`config.mk`:
```
export PLATFORM = ihp-sg13g2
export DESIGN_NAME = counter_scheduler_flat
export DESIGN_NICKNAME = d
export VERILOG_FILES = /design/src/rtl/counter_scheduler_if.sv /design/src/rtl/counter_scheduler.sv /design/src/flat_wrapper.sv
export SDC_FILE = /design/constraint.sdc
export NUM_CORES = 1
export LEC_CHECK = 0
export CAP_MARGIN = 5
export CORE_MARGIN = 22
export CORE_UTILIZATION = 60
export CTS_CLUSTER_DIAMETER = 100
export DETAILED_ROUTE_END_ITERATION = 10
export DONT_BUFFER_PORTS = 1
export HOLD_SLACK_MARGIN = 0.08
export MAX_ROUTING_LAYER = Metal4
export PLACE_DENSITY = 0.75
export SYNTH_ARGS = -nofsm -noshare
export SYNTH_HDL_FRONTEND = slang
export SYNTH_SLANG_ARGS = --single-unit
```
`constraint.sdc`:
```
create_clock -name clock -period 1.4 [get_ports clock]
set_clock_uncertainty 0.2 [all_clocks]
set_input_delay 0.07 -clock clock [delete_from_list [all_inputs] [get_ports clock]]
set_output_delay 0.07 -clock clock [all_outputs]
set_load 0.02 [all_outputs]
```
`src/rtl/counter_scheduler_if.sv`:
```
`default_nettype none
// ============================================================================
// Module      : counter_scheduler_if
// Description : Client-facing bundle of the shared interval counter scheduler.
// Revision    : 1.0 - initial release
// ============================================================================
interface counter_scheduler_if #(
    parameter int SIZE       = 5,
    parameter int REQUESTERS = 4
);
    logic [REQUESTERS-1:0]      req;
    logic [REQUESTERS*SIZE-1:0] duration;
    logic [REQUESTERS-1:0]      grant;
    logic                       busy;
    logic [SIZE-1:0]            count;
    logic [REQUESTERS-1:0]      done;

    modport master (
        output req, duration,
        input  grant, busy, count, done
    );

    modport slave (
        input  req, duration,
        output grant, busy, count, done
    );
endinterface
`default_nettype wire

```
`src/rtl/counter_scheduler.sv`:
```
`default_nettype none
// ============================================================================
// Module      : counter_scheduler
// Description : Round-robin time-sharing of one interval counter among clients.
// Revision    : 1.0 - initial release
// ============================================================================
module counter_scheduler #(
    parameter int SIZE       = 5,
    parameter int REQUESTERS = 4
) (
    input  wire logic           clock,
    input  wire logic           reset,
    counter_scheduler_if.slave  sched_bus
);
    localparam int PTR_W = $clog2(REQUESTERS);

    typedef enum logic [1:0] {
        ST_IDLE = 2'd0,
        ST_RUN  = 2'd1,
        ST_DONE = 2'd2
    } state_t;

    state_t                r_state_q, w_state_d;
    logic [PTR_W-1:0]      r_ptr_q, w_ptr_d;
    logic [PTR_W-1:0]      r_owner_q, w_owner_d;
    logic [SIZE-1:0]       r_count_q, w_count_d;
    logic [SIZE-1:0]       r_limit_q, w_limit_d;
    logic [REQUESTERS-1:0] r_grant_q, w_grant_d;
    logic [REQUESTERS-1:0] r_done_q, w_done_d;
    logic                  r_busy_q, w_busy_d;

    logic [2*REQUESTERS-1:0] w_req_dbl;
    logic [REQUESTERS-1:0]   w_req_rot;
    logic                    w_found;
    logic [PTR_W-1:0]        w_offset;
    logic [PTR_W:0]          w_win_sum;
    logic [PTR_W-1:0]        w_win;
    logic [REQUESTERS-1:0]   w_win_onehot;
    logic [SIZE-1:0]         w_dur_win;
    logic [PTR_W-1:0]        w_ptr_after_owner;
    logic                    w_owner_req;

    // Rotate requests so bit k is client (ptr+k) mod REQUESTERS; lowest set bit wins.
    always_comb begin
        w_req_dbl = {sched_bus.req, sched_bus.req};
        w_req_rot = REQUESTERS'(w_req_dbl >> r_ptr_q);
        w_found   = 1'b0;
        w_offset  = '0;
        for (int k = REQUESTERS - 1; k >= 0; k--) begin
            if (w_req_rot[k]) begin
                w_found  = 1'b1;
                w_offset = PTR_W'(k);
            end
        end
        w_win_sum = {1'b0, r_ptr_q} + {1'b0, w_offset};
        if (w_win_sum >= (PTR_W+1)'(REQUESTERS)) begin
            w_win_sum = w_win_sum - (PTR_W+1)'(REQUESTERS);
        end
        w_win        = w_win_sum[PTR_W-1:0];
        w_win_onehot = '0;
        w_win_onehot[w_win] = 1'b1;
        w_dur_win = '0;
        for (int i = 0; i < REQUESTERS; i++) begin
            if (w_win == PTR_W'(i)) begin
                w_dur_win = sched_bus.duration[i*SIZE +: SIZE];
            end
        end
        w_ptr_after_owner = (r_owner_q == PTR_W'(REQUESTERS - 1)) ? '0 : r_owner_q + PTR_W'(1);
        // The grant register is a one-hot copy of the owner, so it masks the owner's request.
        w_owner_req = |(sched_bus.req & r_grant_q);
    end

    always_comb begin
        w_state_d = r_state_q;
        w_ptr_d   = r_ptr_q;
        w_owner_d = r_owner_q;
        w_count_d = r_count_q;
        w_limit_d = r_limit_q;
        w_grant_d = r_grant_q;
        w_done_d  = '0;
        w_busy_d  = r_busy_q;
        case (r_state_q)
            ST_IDLE: begin
                if (w_found) begin
                    w_state_d = ST_RUN;
                    w_owner_d = w_win;
                    w_grant_d = w_win_onehot;
                    w_busy_d  = 1'b1;
                    w_count_d = '0;
                    w_limit_d = w_dur_win;
                end
            end
            ST_RUN: begin
                if (!w_owner_req) begin
                    w_state_d = ST_IDLE;
                    w_grant_d = '0;
                    w_busy_d  = 1'b0;
                    w_count_d = '0;
                    w_ptr_d   = w_ptr_after_owner;
                end else if (r_count_q == r_limit_q) begin
                    w_state_d = ST_DONE;
                    w_done_d  = r_grant_q;
                end else begin
                    w_count_d = r_count_q + SIZE'(1);
                end
            end
            ST_DONE: begin
                w_state_d = ST_IDLE;
                w_grant_d = '0;
                w_busy_d  = 1'b0;
                w_count_d = '0;
                w_ptr_d   = w_ptr_after_owner;
            end
            default: begin
                w_state_d = ST_IDLE;
                w_grant_d = '0;
                w_busy_d  = 1'b0;
                w_count_d = '0;
            end
        endcase
    end

    always_ff @(posedge clock or posedge reset) begin
        if (reset) begin
            r_state_q <= ST_IDLE;
            r_ptr_q   <= '0;
            r_owner_q <= '0;
            r_count_q <= '0;
            r_limit_q <= '0;
            r_grant_q <= '0;
            r_done_q  <= '0;
            r_busy_q  <= 1'b0;
        end else begin
            r_state_q <= w_state_d;
            r_ptr_q   <= w_ptr_d;
            r_owner_q <= w_owner_d;
            r_count_q <= w_count_d;
            r_limit_q <= w_limit_d;
            r_grant_q <= w_grant_d;
            r_done_q  <= w_done_d;
            r_busy_q  <= w_busy_d;
        end
    end

    assign sched_bus.grant = r_grant_q;
    assign sched_bus.busy  = r_busy_q;
    assign sched_bus.count = r_count_q;
    assign sched_bus.done  = r_done_q;

endmodule
`default_nettype wire

```
`src/flat_wrapper.sv`:
```
// flat-port wrapper written by rule: the top's interface ports become plain ports
module counter_scheduler_flat 
#(
    parameter int SIZE       = 5,
    parameter int REQUESTERS = 4
)
  (clock, reset, sched_bus_req, sched_bus_duration, sched_bus_grant, sched_bus_busy, sched_bus_count, sched_bus_done);
  counter_scheduler_if #(.SIZE(SIZE), .REQUESTERS(REQUESTERS)) sched_bus_i ();
  input  wire logic clock;
  input  wire logic reset;
  input wire logic [$bits(sched_bus_i.req)-1:0] sched_bus_req;
  input wire logic [$bits(sched_bus_i.duration)-1:0] sched_bus_duration;
  output wire logic [$bits(sched_bus_i.grant)-1:0] sched_bus_grant;
  output wire logic [$bits(sched_bus_i.busy)-1:0] sched_bus_busy;
  output wire logic [$bits(sched_bus_i.count)-1:0] sched_bus_count;
  output wire logic [$bits(sched_bus_i.done)-1:0] sched_bus_done;
  assign sched_bus_i.req = sched_bus_req;
  assign sched_bus_i.duration = sched_bus_duration;
  assign sched_bus_grant = sched_bus_i.grant;
  assign sched_bus_busy = sched_bus_i.busy;
  assign sched_bus_count = sched_bus_i.count;
  assign sched_bus_done = sched_bus_i.done;
  counter_scheduler #(.SIZE(SIZE), .REQUESTERS(REQUESTERS)) u_core (.clock(clock), .reset(reset), .sched_bus(sched_bus_i));
endmodule
```
==> impl_metrics.json, run 1 <==
{
  "drv_fanout": 0,
  "viasPerCell": 6.50,
  "worstSetupEndpointType": "flip-flop",
  "synth_top_cell_area_share": 0.432,
  "grt_max_degree": 11,
  "track_usage": 0.0977,
  "reg2reg_setup_slack_ns": 0.05,
  "ys_top_cells_by_count": "25 x dfrbpq_1, 16 x o21ai_1, 15 x inv_1",
  "n_fill_cell": 196,
  "min_delay_path_depth": 2,
  "post-place-cells": 195,
  "required_ns": 1.29,
  "ir_drop_mv": 6.42,
  "start_kind": "flip-flop",
  "worst_pin_slew_ns": 0.287,
  "cpMaxStageDelayCell": "a22oi_1",
  "numCtsBuffers": 5,
  "path_cells": "buf_1 > nor3_1 > nor3_1 > a22oi_1 > buf_1 > nand3_1 > o21ai_1",
  "seqCellArea_sq_um": 1230,
  "dr_wl_metal4_um": 526,
  "synth_comb_area_leader": "simple AND/OR/NAND/NOR gates",
  "drtIter0Drc": 106,
  "start_util": 0.607,
  "synth_xor_area_frac": 0.0358,
  "dieArea_sq_um": 12700,
  "wirelength_metal2_um": 3090,
  "path_class": "flip-flop to flip-flop",
  "crit_buf_inv": 2,
  "netlist_instances": 177,
  "gp_congestion": 0.699,
  "finalCritPeriodShare": 0.966,
  "multi_input_area_sq_um": 1420,
  "ys_warn_count": 1,
  "path_max_fanout": 6,
  "synth_seq_area_share": 0.432,
  "synthMuxAreaShare": 0.0128,
  "synth_compound_area_frac": 0.199,
  "instances_no_fill": 234,
  "clk_pin_slew_ns": 0.07,
  "synth-main-ff-cell": "dfrbpq_1",
  "std_cell_rows": 18,
  "portBuffers": 0,
  "num_antenna_cells": 0,
  "slew_violations": 0,
  "finalCriticalPeriod_ns": 1.35,
  "cts_root_buffer": "buf_2",
  "yosys-top-cells-area": "dfrbpq_1 43%, a21o_1 5.8%, o21ai_1 5.1%",
  "firstDrtPassIters": 4,
  "drive_above_1_share": 0.103,
  "route.detailed.drc": 0,
  "route.metal3.wl_um": 2680,
  "setup_viol_count_final": 0,
  "total_power_mw": 2.69,
  "grt_pass1_vias": 1450,
  "die_x_um": 113,
  "path_delay_family": "compound AO/OA/AOI/OAI gates",
  "worstPathArrival_ns": 1.24,
  "taps": 0,
  "finalHoldViolations": 0,
  "p_per_area_nw_per_um2": 772,
  "post-synth-top-count-cell": "dfrbpq_1",
  "wirelength_um": 6290,
  "wl_per_cell_um": 26.9,
  "holdCritStartpoint": "u_core.r_limit_q[2]$_DFFE_PP0P_",
  "syn_to_final_growth_pct": 22.8,
  "grt-busiest-layer": "Metal2",
  "clk_latency_ns": 0.21,
  "cts_tree": "built",
  "die_h_um": 113,
  "p_leak_nw": 101,
  "drv_cap": 0,
  "status": "finished, final reports clean",
  "timing.rr.start": "u_core.r_ptr_q[1]$_DFFE_PP0P_",
  "ant_nets": 0,
  "coreArea_sq_um": 4670,
  "fmax_ghz": 0.739,
  "slew_headroom": 0.886,
  "synth-seq-cells": 25,
  "synth_area_sq_um": 2840,
  "finalNetCount": 259,
  "gr-usage-metal3": 0.106,
  "clock_sinks": 25,
  "r2r_end": "u_core.sched_bus.grant[1]$_DFFE_PP0P_",
  "overflow": 0,
  "grt_pass1_wl_um": 9550,
  "cpPeakStageDelay_ns": 0.24,
  "synthSimpleGateAreaFrac": 0.251,
  "htreeDepth": 2,
  "r2r_cells": 7,
  "pin_count": 40,
  "syn_nets": 203,
  "cts.path.max_buffers": 2,
  "vias": 1522,
  "hp-class": "flip-flop to flip-flop",
  "worst_hold_path.endpoint": "u_core.r_limit_q[2]$_DFFE_PP0P_",
  "grt_use_metal2": 0.174,
  "gr-usage-metal4": 0.00970,
  "yosys.area.top_type": "dfrbpq_1",
  "ys_types": 29,
  "antenna_found_initial": 0,
  "avgSynthCellArea_sq_um": 16.0,
  "dp_hpwl_um": 4400
}
[cell families (layout without fill, tap and decap cells)]
kind of cell    count (synthesis)  after routing
compound gates                 51             51
xor+xnor                        7              7
mux                             2              2
simple gates                   69             69
flops                          25             25
buf+inv                        23             80
[flip-flops by register name, indices dropped and copies added, names as in the netlist]
name	count
u_core.sched_bus.count	5
u_core.sched_bus.done	4
u_core.sched_bus.busy	1
u_core.sched_bus.grant	4
u_core.r_state_q	2
u_core.r_owner_q	2
u_core.r_limit_q	5
u_core.r_ptr_q	2
[routing by layer]
metal | share of wire | vias to the layer above
Metal1 | - | 766
Metal2 | 0.49 | 673
Metal3 | 0.43 | 83
Metal4 | 0.084 | 0
Metal5 | 0 | -
[what timing repair did]
| item | 4_1_cts | 5_1_grt |
|---|---|---|
| endpoints found under the setup margin | 0 | 15 |
| hold buffers | 26 | 0 |
| gates resized for setup | 0 | 12 |
| setup buffers | 0 | 5 |
| hold endpoints to repair | 20 | 0 |
[placed cells by master (no fill, tap or decap), types with 9 or more instances in the layout]
master         instances
dlygate4sd3_1         26
inv_1                 18
dfrbpq_1              23
nor2_1                10
a21o_1                12
o21ai_1               16
buf_2                 12
and2_1                 9
a22oi_1                9
buf_1                 22
[worst min-delay path, delay by kind of cell, from the launching register on]
kind            cells  cell delay (ns)
compound gates      1             0.06
buf+inv             1             0.04
flops               1             0.20
[worst max-delay path by stage]
stage	from	cells past startpoint	slack (ns)	end
after CTS	u_core.r_ptr_q[1]$_DFFE_PP0P_	6	0.02	u_core.r_limit_q[1]$_DFFE_PP0P_
after global placement	u_core.r_ptr_q[0]$_DFFE_PP0P_	6	0.08	u_core.r_limit_q[1]$_DFFE_PP0P_
after detailed placement	u_core.r_ptr_q[1]$_DFFE_PP0P_	6	0.06	u_core.r_limit_q[3]$_DFFE_PP0P_
after floorplan	u_core.sched_bus.grant[1]$_DFFE_PP0P_	6	0.15	u_core.sched_bus.count[3]$_DFFE_PP0P_
after global routing	u_core.r_ptr_q[1]$_DFFE_PP0P_	7	-0.02	u_core.sched_bus.grant[1]$_DFFE_PP0P_
final	u_core.r_ptr_q[1]$_DFFE_PP0P_	7	0.05	u_core.sched_bus.grant[1]$_DFFE_PP0P_
[per-stage QoR]
step	utilization	TNS [ns]	setup WS, ns	hold WS, ns	area [sq um]
after floorplan	-	0	0.155	0.0315	2840
after global placement	0.627	0	0.0845	0.0466	2930
after detailed placement	0.627	0	0.0569	0.0474	2930
after CTS	0.731	0	0.0240	0.121	3410
after global routing	0.746	-0.0277	-0.0227	0.135	3480
final	0.746	0	0.0474	0.121	3480
[report_power, final]
group | total, mW | switching (mW) | internal, mW
Combinational | 1.07 | 0.582 | 0.484
Clock | 0.230 | 0.152 | 0.0783
Sequential | 1.39 | 0.112 | 1.28
[area by class of cell]
cell class / count / share of cell area
inverters: 15 / 0.0234
repair buffers: 57 / 0.199
multi-input cells: 129 / 0.407
clock buffers: 5 / 0.0130
clock inverters: 3 / 0.00469
flip-flops and latches: 25 / 0.353
Power figures use the tool's default switching activity.
==> inputs of run 2 (changes only) <==
PLACE_DENSITY = 0.8   (was 0.75)
==> run 2 against run 1 <==
Critical path depth shrank 2. Combinational power grew 7%. Core utilization is the same. Non-clock buffer count shrank 2. Die area is the same. Register-to-register slack gained 0.02 ns. Critical endpoint is now u_core.r_limit_q[3]$_DFFE_PP0P_. Design area is the same. Power grew 2.2%.
==> impl_metrics.json, run 2 (synthesis results as in run 1) <==
{
  "finalHoldViolations": 0,
  "wl_per_cell_um": 29.9,
  "grt_max_degree": 11,
  "finalCriticalPeriod_ns": 1.34,
  "path_max_fanout": 10,
  "worst_pin_slew_ns": 0.254,
  "rsz0062_at_grt": "false",
  "p_comb_frac": 0.413,
  "cpPeakStageDelay_ns": 0.42,
  "start_util": 0.607,
  "switchingPower_mw": 0.880,
  "path_cells": "dlygate4sd3_1 > nor4_2 > nand2b_1 > buf_1 > a22oi_1",
  "final_cell_area_sq_um": 3480,
  "finalCritPeriodShare": 0.957,
  "antenna_found_initial": 0,
  "p_per_area_nw_per_um2": 789,
  "finalNetCount": 257,
  "cts.path.max_buffers": 2,
  "vias": 1598,
  "power_frac_seq": 0.506,
  "taps": 0,
  "grt_pass1_vias": 1490,
  "path_class": "primary input to flip-flop",
  "reg2reg_setup_slack_ns": 0.07,
  "clock_sinks": 25,
  "firstDrtPassIters": 4,
  "place_ws_ns": 0.0252,
  "ir_drop_mv": 5.30,
  "cts_root_buffer": "buf_2",
  "clk_latency_ns": 0.20,
  "worstPathArrival_ns": 1.22,
  "die_x_um": 113,
  "pwr-share-clk": 0.081,
  "std_cell_rows": 18,
  "dp_hpwl_um": 4650,
  "route.detailed.drc": 0,
  "slew_headroom": 0.899,
  "pin_count": 40,
  "dieArea_sq_um": 12700,
  "layout_common_cells": "23 x dlygate4sd3_1, 23 x dfrbpq_1, 21 x buf_1, 18 x inv_1, 16 x o21ai_1",
  "drive_above_1_share": 0.0991,
  "instances_no_fill": 232,
  "numCtsBuffers": 5,
  "hp-class": "primary input to flip-flop",
  "syn_to_final_growth_pct": 22.8,
  "drtIter0Drc": 168,
  "num_antenna_cells": 0,
  "overflow": 0,
  "p_int_mw": 1.87,
  "crit_buf_inv": 2,
  "p_leak_nw": 103,
  "fmax_ghz": 0.746,
  "htreeDepth": 2,
  "ant_nets": 0,
  "switching_share": 0.320,
  "gp_congestion": 0.737,
  "path_delay_family": "buffers and inverters",
  "track_usage": 0.109,
  "die_h_um": 113,
  "holdWs_ns": 0.0995,
  "cpMaxStageDelayCell": "dlygate4sd3_1",
  "fin_tns_setup_ns": 0,
  "worstSetupEndpointType": "flip-flop",
  "timing.final.ws_setup_ns": 0.0600,
  "viasPerCell": 6.89,
  "grt_pass1_wl_um": 10600,
  "placed_cell_area_sq_um": 2940,
  "cts_tree": "built",
  "post-place-cells": 196,
  "slew_violations": 0,
  "required_ns": 1.28,
  "start_kind": "primary input",
  "wirelength_um": 6950,
  "status": "finished, final reports clean",
  "setup_viol_count_final": 0,
  "total_power_mw": 2.75,
  "coreArea_sq_um": 4670,
  "portBuffers": 0,
  "drv_fanout": 0,
  "drv_cap": 0,
  "final_core_util": 0.746,
  "clk_pin_slew_ns": 0.08
}
[run 2: cell count changes in the layout (fill, tap and decap cells not counted)]
cell,delta
dlygate4sd3_1,-3
a21o_2,-1
buf_2,-2
a21o_1,+1
buf_8,+2
buf_1,-1
dlygate4sd2_1,+2
[run 2: area by class of cell]
| type | count | area [sq um] |
|---|---|---|
| Clock buffer | 5 | 45.4 |
| Timing Repair Buffer | 55 | 697 |
| Sequential cell | 25 | 1230 |
| Multi-Input combinational cell | 129 | 1420 |
| Fill cell | 189 | 1190 |
| Inverter | 15 | 81.6 |
| Clock inverter | 3 | 16.3 |
[run 2: timing repair]
item                                   4_1_cts  5_1_grt
setup endpoints to repair                    0        9
endpoints found under the hold margin       19        0
setup buffers                                0        3
hold buffers                                25        0
resized for setup                            0       14
[run 2: path summary, 6_finish.rpt]
| kind | end | depth (start not counted) | startpoint |
|---|---|---|---|
| setup / recovery | u_core.r_limit_q[3]$_DFFE_PP0P_ | 5 | sched_bus_req[3] |
| hold / removal | u_core.sched_bus.count[0]$_DFFE_PP0P_ | 4 | sched_bus_req[2] |
| setup reg to reg | u_core.sched_bus.grant[1]$_DFFE_PP0P_ | 8 | u_core.r_ptr_q[1]$_DFFE_PP0P_ |
| hold reg to reg | u_core.r_limit_q[1]$_DFFE_PP0P_ | 2 | u_core.r_limit_q[1]$_DFFE_PP0P_ |
| max in group asynchronous | u_core.r_limit_q[3]$_DFFE_PP0P_ | 3 | reset |
| min in group asynchronous | u_core.r_owner_q[0]$_DFFE_PP0P_ | 2 | reset |
[run 2: worst reg2reg max path, delay by kind of cell (launching register included)]
family                 cells  stage delay (ns)
AND/OR/NAND/NOR            3             0.20
flip-flops                 1             0.22
buffers and inverters      3             0.30
AO/OA/AOI/OAI              2             0.28
[run 2: power groups by stage]
| stage | sequential [mW] | combinational [mW] | clock (mW) |
|---|---|---|---|
| final | 1.39 | 1.14 | 0.223 |
| after global routing | 1.41 | 1.23 | 0.255 |
| after CTS | 1.38 | 1.01 | 0.228 |
| after detailed placement | 1.40 | 0.960 | 0 |
| after global placement | 1.39 | 0.925 | 0 |
| after floorplan | 1.44 | 0.679 | 0 |
[run 2: layer usage]
metal   share of wire  vias up  global-route usage  wire length, um
Metal5              0        -                   -                0
Metal4          0.097        0              0.0105              675
Metal2           0.49      737               0.207             3410
Metal1              -      765                   -                -
Metal3           0.41       96               0.109             2860
==> inputs of run 3 (changes only) <==
ABC_CLOCK_PERIOD_IN_PS = 1400   (was default)
CORE_UTILIZATION = 43   (was 60)
PLACE_DENSITY = 0.61   (was 0.8)
SETUP_SLACK_MARGIN = 0.1   (was default)
==> run 3 against run 2 <==
Design area rose by 1.5%. Clock-buffer cell count did not move. Worst setup slack improved by 0.030 ns. First-iteration DRC count fell by 60%. Sequential share of layout area fell by 0.47 points. Via count fell by 5.5%. Core utilization fell by 20 points. Register-to-register slack improved by 0.03 ns. Final cell count rose by 1.7%. Hold slack got worse by 0.0094 ns. Power rose by 0.49%. Wire length fell by 6.3%. Highest routed layer unchanged.
==> impl_metrics.json, run 3 (synthesis results as in run 1) <==
{
  "status": "finished, final reports clean",
  "reg2reg_setup_slack_ns": 0.10,
  "p_per_area_nw_per_um2": 781,
  "setup_viol_count_final": 0,
  "layout_commonest_cell": "dlygate4sd3_1",
  "switchingPower_mw": 0.855,
  "finalHoldViolations": 0,
  "switching_share": 0.310,
  "drv_fanout": 0,
  "grt_pass1_wl_um": 10200,
  "track_usage": 0.0814,
  "portBuffers": 0,
  "slew_violations": 0,
  "holdCritStartpoint": "sched_bus_req[0]",
  "path_max_fanout": 11,
  "cts.path.max_buffers": 2,
  "taps": 0,
  "grt_max_degree": 12,
  "clk_pin_slew_ns": 0.05,
  "power_frac_seq": 0.508,
  "ant_nets": 0,
  "syn_to_final_growth_pct": 24.7,
  "rsz0062_at_grt": "true",
  "clk_latency_ns": 0.20,
  "required_ns": 1.27,
  "worst_hold_path.endpoint": "u_core.sched_bus.grant[1]$_DFFE_PP0P_",
  "viasPerCell": 6.40,
  "r2r_cells": 7,
  "firstDrtPassIters": 4,
  "num_antenna_cells": 0,
  "drv_cap": 0,
  "p_leak_nw": 203,
  "start_util": 0.440,
  "finalNetCount": 261,
  "path_class": "primary input to flip-flop",
  "r2r_end": "u_core.r_limit_q[0]$_DFFE_PP0P_",
  "final_core_util": 0.549,
  "ir_drop_mv": 4.79,
  "finalCritPeriodShare": 0.936,
  "route.detailed.drc": 0,
  "cts_tree": "built",
  "die_h_um": 125,
  "overflow": 0,
  "std_cell_rows": 21,
  "worstPathArrival_ns": 1.18,
  "worst_pin_slew_ns": 0.255,
  "clock_sinks": 25,
  "worstSetupEndpointType": "flip-flop",
  "gp_congestion": 0.671,
  "vias": 1510,
  "wirelength_um": 6510,
  "holdWs_ns": 0.0901,
  "pwr-share-clk": 0.105,
  "grt_pass1_vias": 1555,
  "slew_headroom": 0.898,
  "dp_hpwl_um": 4880,
  "hp-class": "primary input to flip-flop",
  "die_x_um": 125,
  "p_int_mw": 1.91,
  "drive_above_1_share": 0.110,
  "coreArea_sq_um": 6440,
  "pin_count": 40,
  "n_fill_cell": 359,
  "multi_input_area_sq_um": 1430,
  "timing.rr.start": "u_core.r_ptr_q[0]$_DFFE_PP0P_",
  "wl_per_cell_um": 27.6,
  "cts_root_buffer": "buf_4",
  "numCtsBuffers": 5,
  "htreeDepth": 2,
  "p_comb_frac": 0.387,
  "finalCriticalPeriod_ns": 1.31,
  "layout_common_cells": "27 x dlygate4sd3_1, 24 x buf_1, 22 x dfrbpq_1, 18 x inv_1, 16 x o21ai_1",
  "place_ws_ns": -0.0324,
  "fmax_ghz": 0.763,
  "drtIter0Drc": 67,
  "timing.final.ws_setup_ns": 0.0900,
  "antenna_found_initial": 0,
  "seqCellArea_sq_um": 1230,
  "min_delay_path_depth": 6,
  "start_kind": "primary input",
  "dieArea_sq_um": 15700
}
-- run 3: area by class of cell --
cell class / count / area share
Clock buffer: 5 / 0.0205
Clock inverter: 3 / 0.00462
Inverter: 15 / 0.0231
Multi-Input combinational cell: 129 / 0.405
Sequential cell: 25 / 0.348
Timing Repair Buffer: 59 / 0.199
-- run 3: stage by stage --
stage | cells | power (mW) | instance area, sq um | TNS (ns)
after floorplan | 177 | 2.12 | 2840 | 0
after global placement | 196 | 2.32 | 2920 | 0
after detailed placement | 196 | 2.35 | 2920 | -0.0324
after CTS | 232 | 2.73 | 3480 | 0
after global routing | 236 | 2.93 | 3540 | 0
final | 236 | 2.76 | 3540 | 0
-- run 3: routing by layer --
| metal | vias up | wire length [um] | global-route usage |
|---|---|---|---|
| Metal5 | - | 0 | - |
| Metal1 | 772 | - | - |
| Metal4 | 0 | 294 | 0.00303 |
| Metal3 | 46 | 2930 | 0.0935 |
| Metal2 | 692 | 3290 | 0.144 |
-- run 3: power groups by stage --
stage | sequential, mW | combinational [mW] | clock (mW)
detailed placement | 1.41 | 0.939 | 0
finish | 1.40 | 1.07 | 0.291
CTS | 1.40 | 1.03 | 0.296
floorplan | 1.44 | 0.679 | 0
global placement | 1.41 | 0.914 | 0
global route | 1.43 | 1.18 | 0.324
-- run 3: repair_timing --
item,in CTS,in global routing
pin swaps,1,14
hold endpoints to repair,23,0
setup buffers,1,4
endpoints found under the setup margin,6,14
hold buffers,27,0
resized for setup,3,10
-- run 3: worst max path at each step --
stage          cells past startpoint                                   from                                    end
5_1_grt                            7          u_core.r_ptr_q[0]$_DFFE_PP0P_        u_core.r_limit_q[2]$_DFFE_PP0P_
3_3_place_gp                       6          u_core.r_ptr_q[0]$_DFFE_PP0P_        u_core.r_limit_q[2]$_DFFE_PP0P_
6_report                           7                       sched_bus_req[0]        u_core.r_limit_q[2]$_DFFE_PP0P_
4_1_cts                            7          u_core.r_ptr_q[1]$_DFFE_PP0P_        u_core.r_limit_q[0]$_DFFE_PP0P_
3_5_place_dp                       6          u_core.r_ptr_q[1]$_DFFE_PP0P_        u_core.r_limit_q[2]$_DFFE_PP0P_
2_1_floorplan                      6  u_core.sched_bus.grant[1]$_DFFE_PP0P_  u_core.sched_bus.count[3]$_DFFE_PP0P_
-- run 3: worst max-delay path, cell delays in order --
cell,delay [ns]
dlygate4sd3_1,0.38
or2_1,0.12
a22oi_1,0.10
buf_1,0.14
and4_1,0.18
a221oi_1,0.10
a22oi_1,0.08
